--- config.mk ---
export PLATFORM = asap7
export DESIGN_NAME = pipe_skid32
export DESIGN_NICKNAME = d
export VERILOG_FILES = /design/src/rtl/pipe_skid32.sv
export SDC_FILE = /design/constraint.sdc
export NUM_CORES = 1
export LEC_CHECK = 0
export BUFFER_PORTS_ARGS = -buffer_cell BUFx2_ASAP7_75t_R
export CAP_MARGIN = 20
export CORE_MARGIN = 0.5
export CORE_UTILIZATION = 45
export CORNER = TC
export DETAILED_ROUTE_END_ITERATION = 12
export PLACE_DENSITY = 0.64
export SETUP_SLACK_MARGIN = 2.0
export SLEW_MARGIN = 20
export SYNTH_ARGS = -nofsm -noshare
export SYNTH_HDL_FRONTEND = slang
export SYNTH_SLANG_ARGS = --single-unit
--- constraint.sdc ---
# times in ps, capacitances in fF
create_clock -name clk -period 425 [get_ports clk]
set_clock_uncertainty 5 [all_clocks]
set_input_delay 63.75 -clock clk [delete_from_list [all_inputs] [get_ports clk]]
set_output_delay 63.75 -clock clk [all_outputs]
set_load 2 [all_outputs]
--- src/rtl/pipe_skid32.sv ---
// -----------------------------------------------------------------------------
// pipe_skid32 - two-entry valid/ready skid buffer for the 32-bit datapath.
//
// Sits between a producer and a consumer. Back-pressure never forms a
// combinational path from out_ready to in_ready. When the consumer is not
// stalling, the block passes one word per cycle.
//
// Ports:
//   clk        rising-edge clock
//   reset      asynchronous active-low reset (0 = in reset)
//   flush      synchronous clear; discards every held word and the word
//              offered on this edge
//   in_valid   producer offers in_data
//   in_data    producer word (WIDTH bits)
//   in_ready   block can take a word this cycle (flop output)
//   out_valid  out_data holds a valid word (flop output)
//   out_data   oldest held word (flop output, main register M)
//   out_ready  consumer takes out_data this cycle
//   count      number of held words: 0, 1 or 2 (flop output)
// -----------------------------------------------------------------------------
module pipe_skid32 #(
    parameter int WIDTH = 32
) (
    input  logic             clk,
    input  logic             reset,
    input  logic             flush,
    input  logic             in_valid,
    input  logic [WIDTH-1:0] in_data,
    output logic             in_ready,
    output logic             out_valid,
    output logic [WIDTH-1:0] out_data,
    input  logic             out_ready,
    output logic [1:0]       count
);

    typedef enum logic [1:0] {
        ST_EMPTY = 2'd0,
        ST_ONE   = 2'd1,
        ST_TWO   = 2'd2
    } state_t;

    state_t           state_r;
    state_t           state_s;
    logic [WIDTH-1:0] m_r;
    logic [WIDTH-1:0] m_s;
    logic [WIDTH-1:0] s_r;
    logic [WIDTH-1:0] s_s;
    logic             in_ready_r;
    logic             in_ready_s;
    logic             out_valid_r;
    logic             out_valid_s;
    logic [1:0]       count_r;
    logic [1:0]       count_s;
    logic             in_xfer_s;
    logic             out_xfer_s;

    // Handshakes use only flopped readiness, so no input reaches an output
    // combinationally.
    assign in_xfer_s  = in_valid & in_ready_r;
    assign out_xfer_s = out_valid_r & out_ready;

    // Next-state, register-load and next-flag logic.
    always_comb begin
        state_s     = state_r;
        m_s         = m_r;
        s_s         = s_r;
        in_ready_s  = 1'b1;
        out_valid_s = 1'b0;
        count_s     = 2'd0;

        // Flush beats every transfer, and it leaves M/S contents in place.
        if (flush) begin
            state_s = ST_EMPTY;
        end else begin
            case (state_r)
                ST_EMPTY: begin
                    if (in_xfer_s) begin
                        m_s     = in_data;
                        state_s = ST_ONE;
                    end else begin
                        state_s = ST_EMPTY;
                    end
                end
                ST_ONE: begin
                    if (in_xfer_s && out_xfer_s) begin
                        m_s     = in_data;           // pass-through
                        state_s = ST_ONE;
                    end else if (in_xfer_s) begin
                        s_s     = in_data;           // consumer stalled: skid
                        state_s = ST_TWO;
                    end else if (out_xfer_s) begin
                        state_s = ST_EMPTY;
                    end else begin
                        state_s = ST_ONE;
                    end
                end
                ST_TWO: begin
                    if (out_xfer_s) begin
                        m_s     = s_r;               // skid word moves up
                        state_s = ST_ONE;
                    end else begin
                        state_s = ST_TWO;
                    end
                end
                default: begin
                    state_s = ST_EMPTY;
                end
            endcase
        end

        // Handshake flags and count are decoded from the next state so that
        // they can be flopped and still line up with it.
        case (state_s)
            ST_EMPTY: begin
                in_ready_s  = 1'b1;
                out_valid_s = 1'b0;
                count_s     = 2'd0;
            end
            ST_ONE: begin
                in_ready_s  = 1'b1;
                out_valid_s = 1'b1;
                count_s     = 2'd1;
            end
            ST_TWO: begin
                in_ready_s  = 1'b0;
                out_valid_s = 1'b1;
                count_s     = 2'd2;
            end
            default: begin
                in_ready_s  = 1'b1;
                out_valid_s = 1'b0;
                count_s     = 2'd0;
            end
        endcase
    end

    // State, storage and flag registers, cleared asynchronously by reset.
    always_ff @(posedge clk or negedge reset) begin
        if (!reset) begin
            state_r     <= ST_EMPTY;
            m_r         <= {WIDTH{1'b0}};
            s_r         <= {WIDTH{1'b0}};
            in_ready_r  <= 1'b1;
            out_valid_r <= 1'b0;
            count_r     <= 2'd0;
        end else begin
            state_r     <= state_s;
            m_r         <= m_s;
            s_r         <= s_s;
            in_ready_r  <= in_ready_s;
            out_valid_r <= out_valid_s;
            count_r     <= count_s;
        end
    end

    assign in_ready  = in_ready_r;
    assign out_valid = out_valid_r;
    assign out_data  = m_r;
    assign count     = count_r;

endmodule

[Word-level counts from Yosys, hierarchy flattened]
Cells that the tools add are included.
Word-level totals
  input bits: 37
  output and inout bits: 36
  register bits after elaboration: 70
Cells by class
  muxes and demuxes: 14
  reductions and logical operators: 6
  equal/unequal tests: 7
  bitwise logic cells: 4
Operator list (number)
  two-way mux 32 bit: 3
  case mux 32 bit (3 select lines): 1
  two-way mux 2 bit: 4
  inequality test 2 bit (second input constant): 3
  case mux 2 bit (3 select lines): 1
  AND reduction 5 bit: 1
  equality test 2 x 1 -> 1 bit (second input constant): 2
  equality test 2 bit (second input constant): 2
  two-way mux 1 bit: 4
  case mux 2 bit (2 select lines): 1
  AND reduction 4 bit: 1
  nonzero test 3 bit: 1
  bitwise AND 1 bit: 2
  zero test 2 bit: 1
  NOT 1 bit: 2
  OR reduction 2 bit: 1
  logical AND 1 bit: 1

[Depth between registers and ports, before layout]
Gate-level depths: netlist (run 1).
  word-level depth: 9
  mapped depth: 7
  depth with buffers taken out: 5

[Worst setup path after synthesis (run 1)]
No wires, ideal clock.
  path kind: register -> register
  start: register state_r[0]
  end: register m_r[0], in the netlist out_data[0]
  library setup time: 18.8 ps
  cell stages (with the launch flop): 8
  arrival time: 238.0 ps
  setup slack: 163.2 ps
  period minus slack after synthesis: 261.8 ps
  cells stage by stage: DFFASRHQNx1 INVx4 OA31x2 OR4x1 BUFx6f BUFx12f NAND2x1 OA21x2
Between the ends
  longest elaborated chain between the ends: 3
  elaborated cells between the ends (all ways): 9
Ends and longest elaborated chain
  start, declared: line 42  | state_t state_r;
  start signal, assigned: line 147  | state_r <= state_s;
  equality test 2 x 1 -> 1 bit (tied with other cells): line 75  | case (state_r)
  inequality test 2 bit (no line) / nonzero test 3 bit (equally long branches)
  AND reduction 5 bit (no line)
  end signal, assigned: line 141  | m_r <= {WIDTH{1'b0}};
  end signal, assigned: line 148  | m_r <= m_s;
  end, declared: line 44  | logic [WIDTH-1:0] m_r;
Parallel ways exist; a longest one is shown, timed or not.
A chain may end at the register's enable or synchronous reset.

[Worst setup path in the final report (run 1)]
  start: register state_r[0]
  end: register m_r[17], in the netlist out_data[17]
Same word-level chain as after synthesis.

==> results of run 1 <==
-- kinds of logic (layout without fill, tap and decap cells) --
group / count (synthesis) / after routing
buffers and inverters: 59 / 132
other: 1 / 68
DFF: 68 / 68
AOI/OAI and AO/OA: 105 / 105
and+or+nand+nor: 106 / 106
-- registers in the layout (all words and copies together), names as in the netlist --
name       cells
s_r           32
state_r        1
in_ready       1
out_valid      1
count          1
out_data      32
-- cell usage in the layout (no fill, tap or decap), drive strengths merged --
cell type	count
AND2	1
AO21	33
AOI21	2
BUF	94
DFFASRHQN	68
INV	38
NAND2	67
NOR2	32
OA21	67
OA211	1
OA31	1
OAI22	1
OR3	2
OR4	4
TIEHI	68
-- through the flow --
step                util [%]  area, µm²  hold WS, ps  power, mW
floorplan                  -       52.8         32.1      0.602
global route            55.8       59.9         3.04      0.803
finish                  55.8       59.9         9.59      0.775
CTS                     55.8       59.9         5.95      0.780
global placement        54.3       58.4         65.8      0.658
detailed placement      54.3       58.4         65.4      0.662
-- worst max-delay path: stages (launching register included) --
cell	delay, ps
DFFASRHQNx1	80
INVx4	16
OA31x2	30
OR4x1	42
BUFx3	44
NAND2x1	26
OA21x2	25
-- layer usage --
layer / track usage (%) / vias to the layer above
M1: - / 1280
M2: 18.7 / 1809
M3: 14.7 / 135
M5: 3.09 / 0
M6: 0 / 0
M4: 2.63 / 49
M7: 0 / -
-- worst min-delay path by stage --
| stage | end | slack (ps) | cells after the start |
|---|---|---|---|
| 3_3_place_gp | out_data[6] | 66 | 2 |
| 3_5_place_dp | out_data[25] | 65 | 2 |
| 2_1_floorplan | in_ready | 32 | 0 |
| 4_1_cts | out_valid | 6 | 2 |
| 6_report | out_valid | 10 | 2 |
| 5_1_grt | out_valid | 3 | 2 |
-- power groups by stage --
stage / combinational [mW] / clock [mW] / sequential (mW)
after floorplan: 0.227 / 0 / 0.376
after global placement: 0.277 / 0 / 0.382
after detailed placement: 0.279 / 0 / 0.382
after CTS: 0.281 / 0.123 / 0.376
after global routing: 0.294 / 0.128 / 0.381
final: 0.280 / 0.120 / 0.375
-- cell type report --
class / count / area (µm²) / area share (%)
Clock buffer: 16 / 1.53 / 2.55
Inverter: 38 / 1.78 / 2.97
Multi-Input combinational cell: 211 / 19.8 / 33.0
Sequential cell: 68 / 25.8 / 43.0
Tap cell: 76 / 2.22 / 3.70
Tie cell: 68 / 2.97 / 4.96
Timing Repair Buffer: 78 / 5.89 / 9.83
-- Yosys cell counts --
| cell | n | area [µm²] |
|---|---|---|
| NAND2x1 | 67 | 5.86 |
| INVx2 | 2 | 0.117 |
| BUFx6f | 4 | 0.583 |
| INVx4 | 2 | 0.175 |
| BUFx2 | 8 | 0.583 |
| AND2x2 | 1 | 0.0875 |
| OA31x2 | 1 | 0.219 |
| NOR2x1 | 32 | 2.80 |
| OAI22x1 | 1 | 0.146 |
| TIEHIx1 | 1 | 0.0437 |
| OA211x2 | 1 | 0.117 |
| OA21x2 | 67 | 6.84 |
| DFFASRHQNx1 | 68 | 25.8 |
| BUFx12f | 3 | 0.787 |
| OR4x1 | 4 | 0.408 |
| OR3x1 | 2 | 0.175 |
| AOI21x1 | 2 | 0.233 |
| INVx1 | 34 | 1.49 |
| AO21x1 | 33 | 2.89 |
| BUFx3 | 6 | 0.525 |
==> summary.md, run 1 <==
| Metric | Value |
|---|---|
| #FFs+latches synth | `68` |
| Remaining DRCs | `0` |
| Post-CTS Setup Bufs | `0` |
| Power share of the clock group | `15.5%` |
| M2 wire length | `337 µm` |
| Die W | `about 12 µm` |
| Fin Setup TNS | `0 ps` |
| CTS clk-pin slew, worst paths | `31 ps` |
| Via-per-instance ratio | `5.90` |
| # placed instances | `539` |
| Reg2reg setup slack | `123 ps` |
| Area grow syn2layout | `20.2%` |
| Worst-skew pair later-pin latency | `63 ps` |
| Largest family of logic cells by synthesized area | `compound AO/OA/AOI/OAI gates` |
| Clock root buffer | `BUFx2` |
| Crit path max fanout | `32` |
| M4 wire length | `57 µm` |
| Slew @ Worst Pin | `roughly 150 ps` |
| Crit Path Class | `flop to flop` |
| Ports | `73` |
| Count of final setup violators | `0` |
| Fill count | `599` |
| Full die area | `133 µm²` |
| Mapped Cells | `around 340` |
| RSZ-0062 raised after global routing | `no` |
| Reg power frac | `between 40% and 50%` |
| Hold WC Path Type | `input pin to flop` |
| XOR/XNOR Fraction of Synth Area | `0%` |
| Distinct cells, synth | `20` |
| CP startpoint kind | `flop` |
| Number of global-route vias before repair | `3138` |
| First-pass GRT wire length | `around 1400 µm` |
| Max layer used | `M5` |
| Gate power share | `36.1%` |
| Hold Path Origin | `flush` |
| Num CTS Buffers | `9` |
| Post-synthesis simple-gate area fraction | `between 10% and 20%` |
| Cell Rows | `38` |
| Cts repair resizes | `0` |
| Final net count | `between 500 and 600` |
| Antenna Nets Post-Route | `0` |
| Tcrit/Tclk final | `between 70% and 80%` |
| Routed wire length | `about 810 µm` |
| Non-Filler Instances | `about 560` |
| Clock Sinks | `68` |
| Beginning of the critical path | `state_r[0]` |
| Place WS | `135 ps` |
| Critical Path RT | `464 ps` |
| Relative slew margins | `53.5%` |
| Avg Cell Area, Syn | `0.147 µm²` |
| Static Leak | `39.3 nW` |
| Cell-internal power | `0.526 mW` |
| Maximum VDD drop | `4.30 mV` |
| FF-to-FF Start | `state_r[0]` |
| Max-cap viol count | `0` |
| Largest net degree at the start of global routing | `between 60 and 70` |
| Critical Path End | `out_data[17]` |
| Fmax | `3.31 GHz` |
| CORE AREA | `roughly 110 µm²` |
| Setup WS post-layout | `roughly 120 ps` |
| Post-synthesis compound-gate area fraction | `20.9%` |
| Tot GR Track Use | `7.87%` |
| R2r endpoint | `out_data[17]` |
| H-tree Lvls | `3` |
| GRT overflow | `0` |
| Die height | `11.5 µm` |
| CTS tree | `built` |
| Adder-cell share of the synthesized area | `0%` |
| Crit end category | `flop` |
| Initial Util | `46.4%` |
| R2R cell count | `6` |
| Hold buffers post-CTS | `0` |
| Port Buffer Count | `approximately 70` |
| Min cycle time layout | `302 ps` |
| WL/cell | `1.46 µm` |
| TritonRoute pass-1 iters | `2` |
| Final GP Congestion | `0.531` |
| CTS Buffer Depth | `2` |
| Arr. time, crit path | `between 300 and 400 ps` |
| PwrDens | `12900 nW/µm²` |
| DRT iter0 DRCs | `84` |
| DP HPWL | `544 µm` |
| Ant. Diodes | `0` |
| Switching Power | `0.249 mW` |
| Routed wl M3 | `386 µm` |
| Final Hold Violating Endpoints | `0` |
| Outcome | `finished clean` |
| Switching share of power | `32.1%` |
| Layout cell share with drive strength beyond 1 | `around a third` |
| Slew Limit Fails | `0` |
| Via count | `3273` |
| Synth warn | `1` |
| Synth Cell Area | `49.8 µm²` |
| Seq/Total Area, Yosys | `51.7%` |
Power figures use the tool's default switching activity.
==> run 2, diff against run 1 <==
--- a/config.mk
+++ b/config.mk
@@ -11,7 +11,7 @@
 export CORE_UTILIZATION = 45
 export CORNER = TC
 export DETAILED_ROUTE_END_ITERATION = 12
-export PLACE_DENSITY = 0.64
+export PLACE_DENSITY = 0.67
 export SETUP_SLACK_MARGIN = 2.0
 export SLEW_MARGIN = 20
 export SYNTH_ARGS = -nofsm -noshare
==> constraint.sdc (replaced) <==
# times in ps, capacitances in fF
create_clock -name clk -period 265 [get_ports clk]
set_clock_uncertainty 5 [all_clocks]
set_input_delay 39.75 -clock clk [delete_from_list [all_inputs] [get_ports clk]]
set_output_delay 39.75 -clock clk [all_outputs]
set_load 2 [all_outputs]
==> run 2 against run 1 <==
  * The flow now finishes with violations (negative setup slack)
  * Die area unchanged
  * Largest power group unchanged
  * Routed wire length increased by 18%
  * Worst setup slack got worse by 130 ps
  * Core utilization increased by 5.7 points
  * Critical path type unchanged
  * Total power increased by 67%
==> summary.md, run 2 (synthesized netlist as in run 1, its figures left out) <==
| Metric | Value |
|---|---|
| Crit end category | `flop` |
| TritonRoute pass-1 iters | `3 (+1)` |
| Slew Limit Fails | `0 (unchanged)` |
| Crit path max fanout | `14 (-56%)` |
| First-pass GRT wire length | `1520 µm (+11%)` |
| GRT overflow | `0 (unchanged)` |
| Non-Filler Instances | `614 (+11%)` |
| Antenna Nets Post-Route | `0 (unchanged)` |
| Final GP Congestion | `0.509 (-4.2%)` |
| CTS tree | `built` |
| Outcome | `complete, but fails checks` |
| DRT iter0 DRCs | `65 (-23%)` |
| Tcrit/Tclk final | `104% (+33 points)` |
| Slew @ Worst Pin | `68.7 ps (-80.0 ps)` |
| Routed wire length | `955 µm (+18%)` |
| Relative slew margins | `78.5% (+25 points)` |
| Via-per-instance ratio | `5.94 (+0.69%)` |
| Number of global-route vias before repair | `3503 (+12%)` |
| Remaining DRCs | `0 (unchanged)` |
| Cell Rows | `38 (unchanged)` |
| Ports | `73 (unchanged)` |
| CP startpoint kind | `flop` |
| Hold WC Path Type | `input pin to flop` |
| Fill count | `617 (+3.0%)` |
| Num CTS Buffers | `9 (unchanged)` |
| Critical Path RT | `305 ps (-159 ps)` |
| CTS Buffer Depth | `2 (unchanged)` |
| Final net count | `570 (+12%)` |
| PwrDens | `19600 nW/µm² (+51%)` |
| Via count | `3646 (+11%)` |
| Clock Sinks | `68 (unchanged)` |
| # placed instances | `546 (+1.3%)` |
| Count of final setup violators | `57 (+57)` |
| Max-cap viol count | `0 (unchanged)` |
| Most frequent cells in the layout | `125 x BUFx2, 68 x DFFASRHQNx1, 68 x TIEHIx1` |
| Min cycle time layout | `276 ps (-26.0 ps)` |
| Crit Path Class | `flop to flop` |
| Hold Slack | `8.22 ps (-1.37 ps)` |
| Final Hold Violating Endpoints | `0 (unchanged)` |
| Maximum VDD drop | `7.84 mV (+82%)` |
| CTS clk-pin slew, worst paths | `31 ps (about the same)` |
| Die height | `11.5 µm (unchanged)` |
| H-tree Lvls | `3 (unchanged)` |
| Tot GR Track Use | `8.71% (+0.84 points)` |
| WL/cell | `1.56 µm (+6.3%)` |
| Port Buffer Count | `72 (unchanged)` |
| Static Leak | `48.6 nW (+24%)` |
| Fmax | `3.62 GHz (+9.4%)` |
| Placement Cell Area | `59.3 µm² (+1.5%)` |
| RSZ-0062 raised after global routing | `yes` |
| Largest net degree at the start of global routing | `44 (-32%)` |
| Multi-input gate area | `20.2 µm² (+2.1%)` |
| Ant. Diodes | `0 (unchanged)` |
| Final instance area | `66.0 µm² (+10%)` |
| Arr. time, crit path | `317 ps (-25 ps)` |
| DP HPWL | `575 µm (+5.7%)` |
| Die W | `11.5 µm (unchanged)` |
| Sequential Area | `25.8 µm² (unchanged)` |
| Full die area | `133 µm² (unchanged)` |
| Worst-skew pair later-pin latency | `62 ps (about the same)` |
| Commonest non-fill, non-tap cell in the layout | `BUFx2` |
| Area grow syn2layout | `32.5%` |
| Place WS | `0.466 ps (-135 ps)` |
| Initial Util | `46.4% (unchanged)` |
| Setup WS post-layout | `-11.1 ps (-134 ps)` |
| Clock root buffer | `BUFx2` |
| Layout cell share with drive strength beyond 1 | `43.5% (+8.4 points)` |
| CORE AREA | `107 µm² (unchanged)` |
| Failing checks | `negative setup slack` |
[run 2: changes by cell type in the layout (fill, tap and decap cells not counted), sizes merged]
cell,delta
BUF,+59
[run 2: layout make-up]
| type | count | share of cell area, % |
|---|---|---|
| Clock buffer | 16 | 2.43 |
| Inverter | 38 | 2.69 |
| Sequential cell | 68 | 39.0 |
| Tap cell | 76 | 3.36 |
| Multi-Input combinational cell | 211 | 30.6 |
| Tie cell | 68 | 4.50 |
| Timing Repair Buffer | 137 | 17.4 |
[run 2: timing repair]
action,4_1_cts,5_1_grt
gates cloned,2,4
endpoints found under the setup margin,55,66
setup buffers,4,2
hold buffers,38,3
pin swaps,0,3
gates resized for setup,8,19
endpoints found under the hold margin,49,3
[run 2: through the flow]
| step | setup TNS (ps) | utilization, % | power [mW] |
|---|---|---|---|
| floorplan | 0 | - | 0.966 |
| detailed placement | 0 | 55.2 | 1.07 |
| global placement | 0 | 55.2 | 1.06 |
| global route | -645 | 61.4 | 1.34 |
| CTS | -72.0 | 60.1 | 1.28 |
| finish | -320 | 61.4 | 1.29 |
[run 2: routing by layer]
metal	wire length, µm	global-route usage [%]	vias up
M1	-	-	1398
M2	387	20.9	2011
M3	465	16.3	183
M4	65	2.66	54
M5	37	3.31	0
M6	0	0	0
M7	0	0	-
[run 2: worst paths after layout]
| path | startpoint | endpoint | slack [ps] | cells after the start |
|---|---|---|---|---|
| max | out_valid | s_r[17] | -11 | 6 |
| min | in_data[24] | s_r[24] | 8 | 3 |
| max reg2reg | out_valid | s_r[17] | -11 | 6 |
| min reg2reg | out_data[12] | out_data[12] | 64 | 2 |
| max in group asynchronous | reset | s_r[26] | 176 | 5 |
| min in group asynchronous | reset | in_ready | 14 | 4 |
[run 2: power breakdown]
part	internal [mW]	leakage, nW	total, mW	switching, mW
Sequential	0.496	12.9	0.608	0.112
Clock	0.0981	1.84	0.198	0.0997
Combinational	0.284	33.8	0.487	0.204
Total	0.878	48.6	1.29	0.415
[run 2: worst max-delay path, cell delays in order (launching register included)]
cell,delay [ps]
DFFASRHQNx1,78
INVx2,14
AND2x4,22
OR4x2,62
BUFx12f,31
NAND2x1,15
OA21x2,24
==> run 3, diff against run 2 <==
--- a/config.mk
+++ b/config.mk
@@ -11,7 +11,7 @@
 export CORE_UTILIZATION = 45
 export CORNER = TC
 export DETAILED_ROUTE_END_ITERATION = 12
-export PLACE_DENSITY = 0.67
+export PLACE_DENSITY = 0.64
 export SETUP_SLACK_MARGIN = 2.0
 export SLEW_MARGIN = 20
 export SYNTH_ARGS = -nofsm -noshare
==> constraint.sdc (replaced) <==
# times in ps, capacitances in fF
create_clock -name clk -period 333 [get_ports clk]
set_clock_uncertainty 5 [all_clocks]
set_input_delay 49.95 -clock clk [delete_from_list [all_inputs] [get_ports clk]]
set_output_delay 49.95 -clock clk [all_outputs]
set_load 2 [all_outputs]
==> run 3 against run 2 <==
  * Total power decreased by 23%
  * Die area unchanged
  * Via count decreased by 6.5%
  * Critical endpoint is now out_data[17]
  * Largest cell class unchanged
  * Clock power decreased by 21%
  * Cell area decreased by 4.9%
  * Global-route usage decreased by 0.67 points
  * Clock-buffer cell count decreased by 2
  * The flow now finishes without violations
  * Critical path depth unchanged
==> summary.md, run 3 (synthesized netlist as in run 1, its figures left out) <==
| Metric | Value |
|---|---|
| Ant. Diodes | `0 (unchanged)` |
| Outcome | `finished clean` |
| Via count | `3410 (-6.5%)` |
| Die height | `11.5 µm (unchanged)` |
| Crit end category | `flop` |
| DRT iter0 DRCs | `61 (-6.2%)` |
| CORE AREA | `107 µm² (unchanged)` |
| Full die area | `133 µm² (unchanged)` |
| Hold WC Path Type | `input pin to flop` |
| Via-per-instance ratio | `5.76 (-3.0%)` |
| Port Buffer Count | `72 (unchanged)` |
| Remaining DRCs | `0 (unchanged)` |
| Arr. time, crit path | `340 ps (+24 ps)` |
| R2r endpoint | `out_data[17]` |
| Slew @ Worst Pin | `131 ps (+62.7 ps)` |
| Final Hold Violating Endpoints | `0 (unchanged)` |
| Final GP Congestion | `0.512 (+0.71%)` |
| Crit Path Class | `flop to flop` |
| CP startpoint kind | `flop` |
| Num CTS Buffers | `9 (unchanged)` |
| CTS Buffer Depth | `2 (unchanged)` |
| Critical Path RT | `374 ps (+68 ps)` |
| Power after layout | `1.00 mW (-23%)` |
| Commonest non-fill, non-tap cell in the layout | `BUFx2` |
| Fin Setup TNS | `0 ps (+320 ps)` |
| Fill count | `617 (unchanged)` |
| Routed wire length | `818 µm (-14%)` |
| Reg2reg setup slack | `33 ps (+44 ps)` |
| Final net count | `548 (-3.9%)` |
| Maximum VDD drop | `5.51 mV (-30%)` |
| First-pass GRT wire length | `1420 µm (-6.9%)` |
| Clock Sinks | `68 (unchanged)` |
| PwrDens | `15900 nW/µm² (-19%)` |
| Slew Limit Fails | `0 (unchanged)` |
| Relative slew margins | `58.9% (-20 points)` |
| CTS tree | `built` |
| Hold Slack | `12.0 ps (+3.73 ps)` |
| Tot GR Track Use | `8.04% (-0.67 points)` |
| Setup WS post-layout | `33.1 ps (+44.1 ps)` |
| WL/cell | `1.38 µm (-11%)` |
| Layout cell share with drive strength beyond 1 | `39.7% (-3.8 points)` |
| CTS clk-pin slew, worst paths | `35 ps (+3 ps)` |
| Max layer used | `M5` |
| R2R cell count | `6 (unchanged)` |
| Beginning of the critical path | `count[1]` |
| Number of global-route vias before repair | `3362 (-4.0%)` |
| Most frequent cells in the layout | `120 x BUFx2, 68 x DFFASRHQNx1, 68 x TIEHIx1` |
| Critical Path End | `out_data[17]` |
| RSZ-0062 raised after global routing | `no` |
| Die W | `11.5 µm (unchanged)` |
| DP HPWL | `541 µm (-5.9%)` |
| Crit path max fanout | `64 (+50)` |
| Max-cap viol count | `0 (unchanged)` |
| Count of final setup violators | `0 (-100%)` |
| Largest net degree at the start of global routing | `65 (+48%)` |
| TritonRoute pass-1 iters | `4 (+1)` |
| H-tree Lvls | `3 (unchanged)` |
| M4 wire length | `52 µm (-20%)` |
| Clock root buffer | `BUFx2` |
| Antenna Nets Post-Route | `0 (unchanged)` |
| Place WS | `45.3 ps (+44.8 ps)` |
| Routed wl M3 | `391 µm (-16%)` |
| Worst-skew pair later-pin latency | `63 ps (about the same)` |
| Min cycle time layout | `300 ps (+23.9 ps)` |
| Tcrit/Tclk final | `90.1% (-14 points)` |
| Initial Util | `46.4% (unchanged)` |
| Cell Rows | `38 (unchanged)` |
| Static Leak | `42.3 nW (-13%)` |
| GRT overflow | `0 (unchanged)` |
| Ports | `73 (unchanged)` |
| M2 wire length | `341 µm (-12%)` |
| Area grow syn2layout | `26.0%` |
| Fin util | `58.4% (-3.0 points)` |
| FF-to-FF Start | `count[1]` |
| Fmax | `3.33 GHz (-8.0%)` |
[run 3: cell count changes in the layout (fill, tap and decap cells not counted)]
cell	change
BUFx3	-9
NAND2x1	+6
NAND2x2	-6
BUFx2	-5
BUFx12f	-3
BUFx8	-3
BUFx4f	-2
BUFx6f	-2
AND2x2	+1
AND2x4	-1
INVx3	+1
INVx4	+1
OR4x1	+1
OR4x2	-1
[run 3: worst min-delay path by stage]
stage	start	to	depth (start not counted)
finish	flush	out_valid	3
global route	flush	out_valid	3
CTS	in_data[21]	s_r[21]	2
detailed placement	reset	s_r[23]	1
global placement	reset	s_r[23]	1
floorplan	reset	in_ready	0
[run 3: final cells by class]
type | count | area, µm² | area share (%)
Clock buffer | 14 | 1.41 | 2.25
Clock inverter | 2 | 0.160 | 0.255
Tie cell | 68 | 2.97 | 4.74
Timing Repair Buffer | 115 | 8.70 | 13.9
Inverter | 38 | 1.78 | 2.83
Tap cell | 76 | 2.22 | 3.53
Multi-Input combinational cell | 211 | 19.8 | 31.5
Sequential cell | 68 | 25.8 | 41.0
[run 3: per-layer routing]
| metal | vias up | GRT usage, % |
|---|---|---|
| M1 | 1354 | - |
| M2 | 1854 | 19.1 |
| M3 | 153 | 15.5 |
| M4 | 49 | 2.01 |
| M5 | 0 | 3.22 |
| M6 | 0 | 0 |
| M7 | - | 0 |
[run 3: power breakdown]
group	leakage [nW]	switching [mW]	internal [mW]	total, mW
Clock	1.85	0.0843	0.0729	0.157
Sequential	12.9	0.0848	0.395	0.479
Combinational	27.5	0.154	0.209	0.364
[run 3: critical path, cell delays in order, from the launching register on]
cell,delay (ps)
DFFASRHQNx1,77
INVx4,22
OA31x2,28
OR4x1,41
BUFx6f,43
NAND2x1,25
OA21x2,25
[run 3: what timing repair did]
action / in CTS / in global routing
hold endpoints to repair: 40 / 6
hold buffers: 31 / 6
setup buffers: 0 / 0
resized for setup: 0 / 0
[run 3: stage by stage]
step / instance area [µm²] / instances
final: 62.8 / 592
after global routing: 62.8 / 592
after CTS: 62.4 / 586
after detailed placement: 58.5 / 539
after global placement: 58.5 / 539
after floorplan: 52.8 / 406
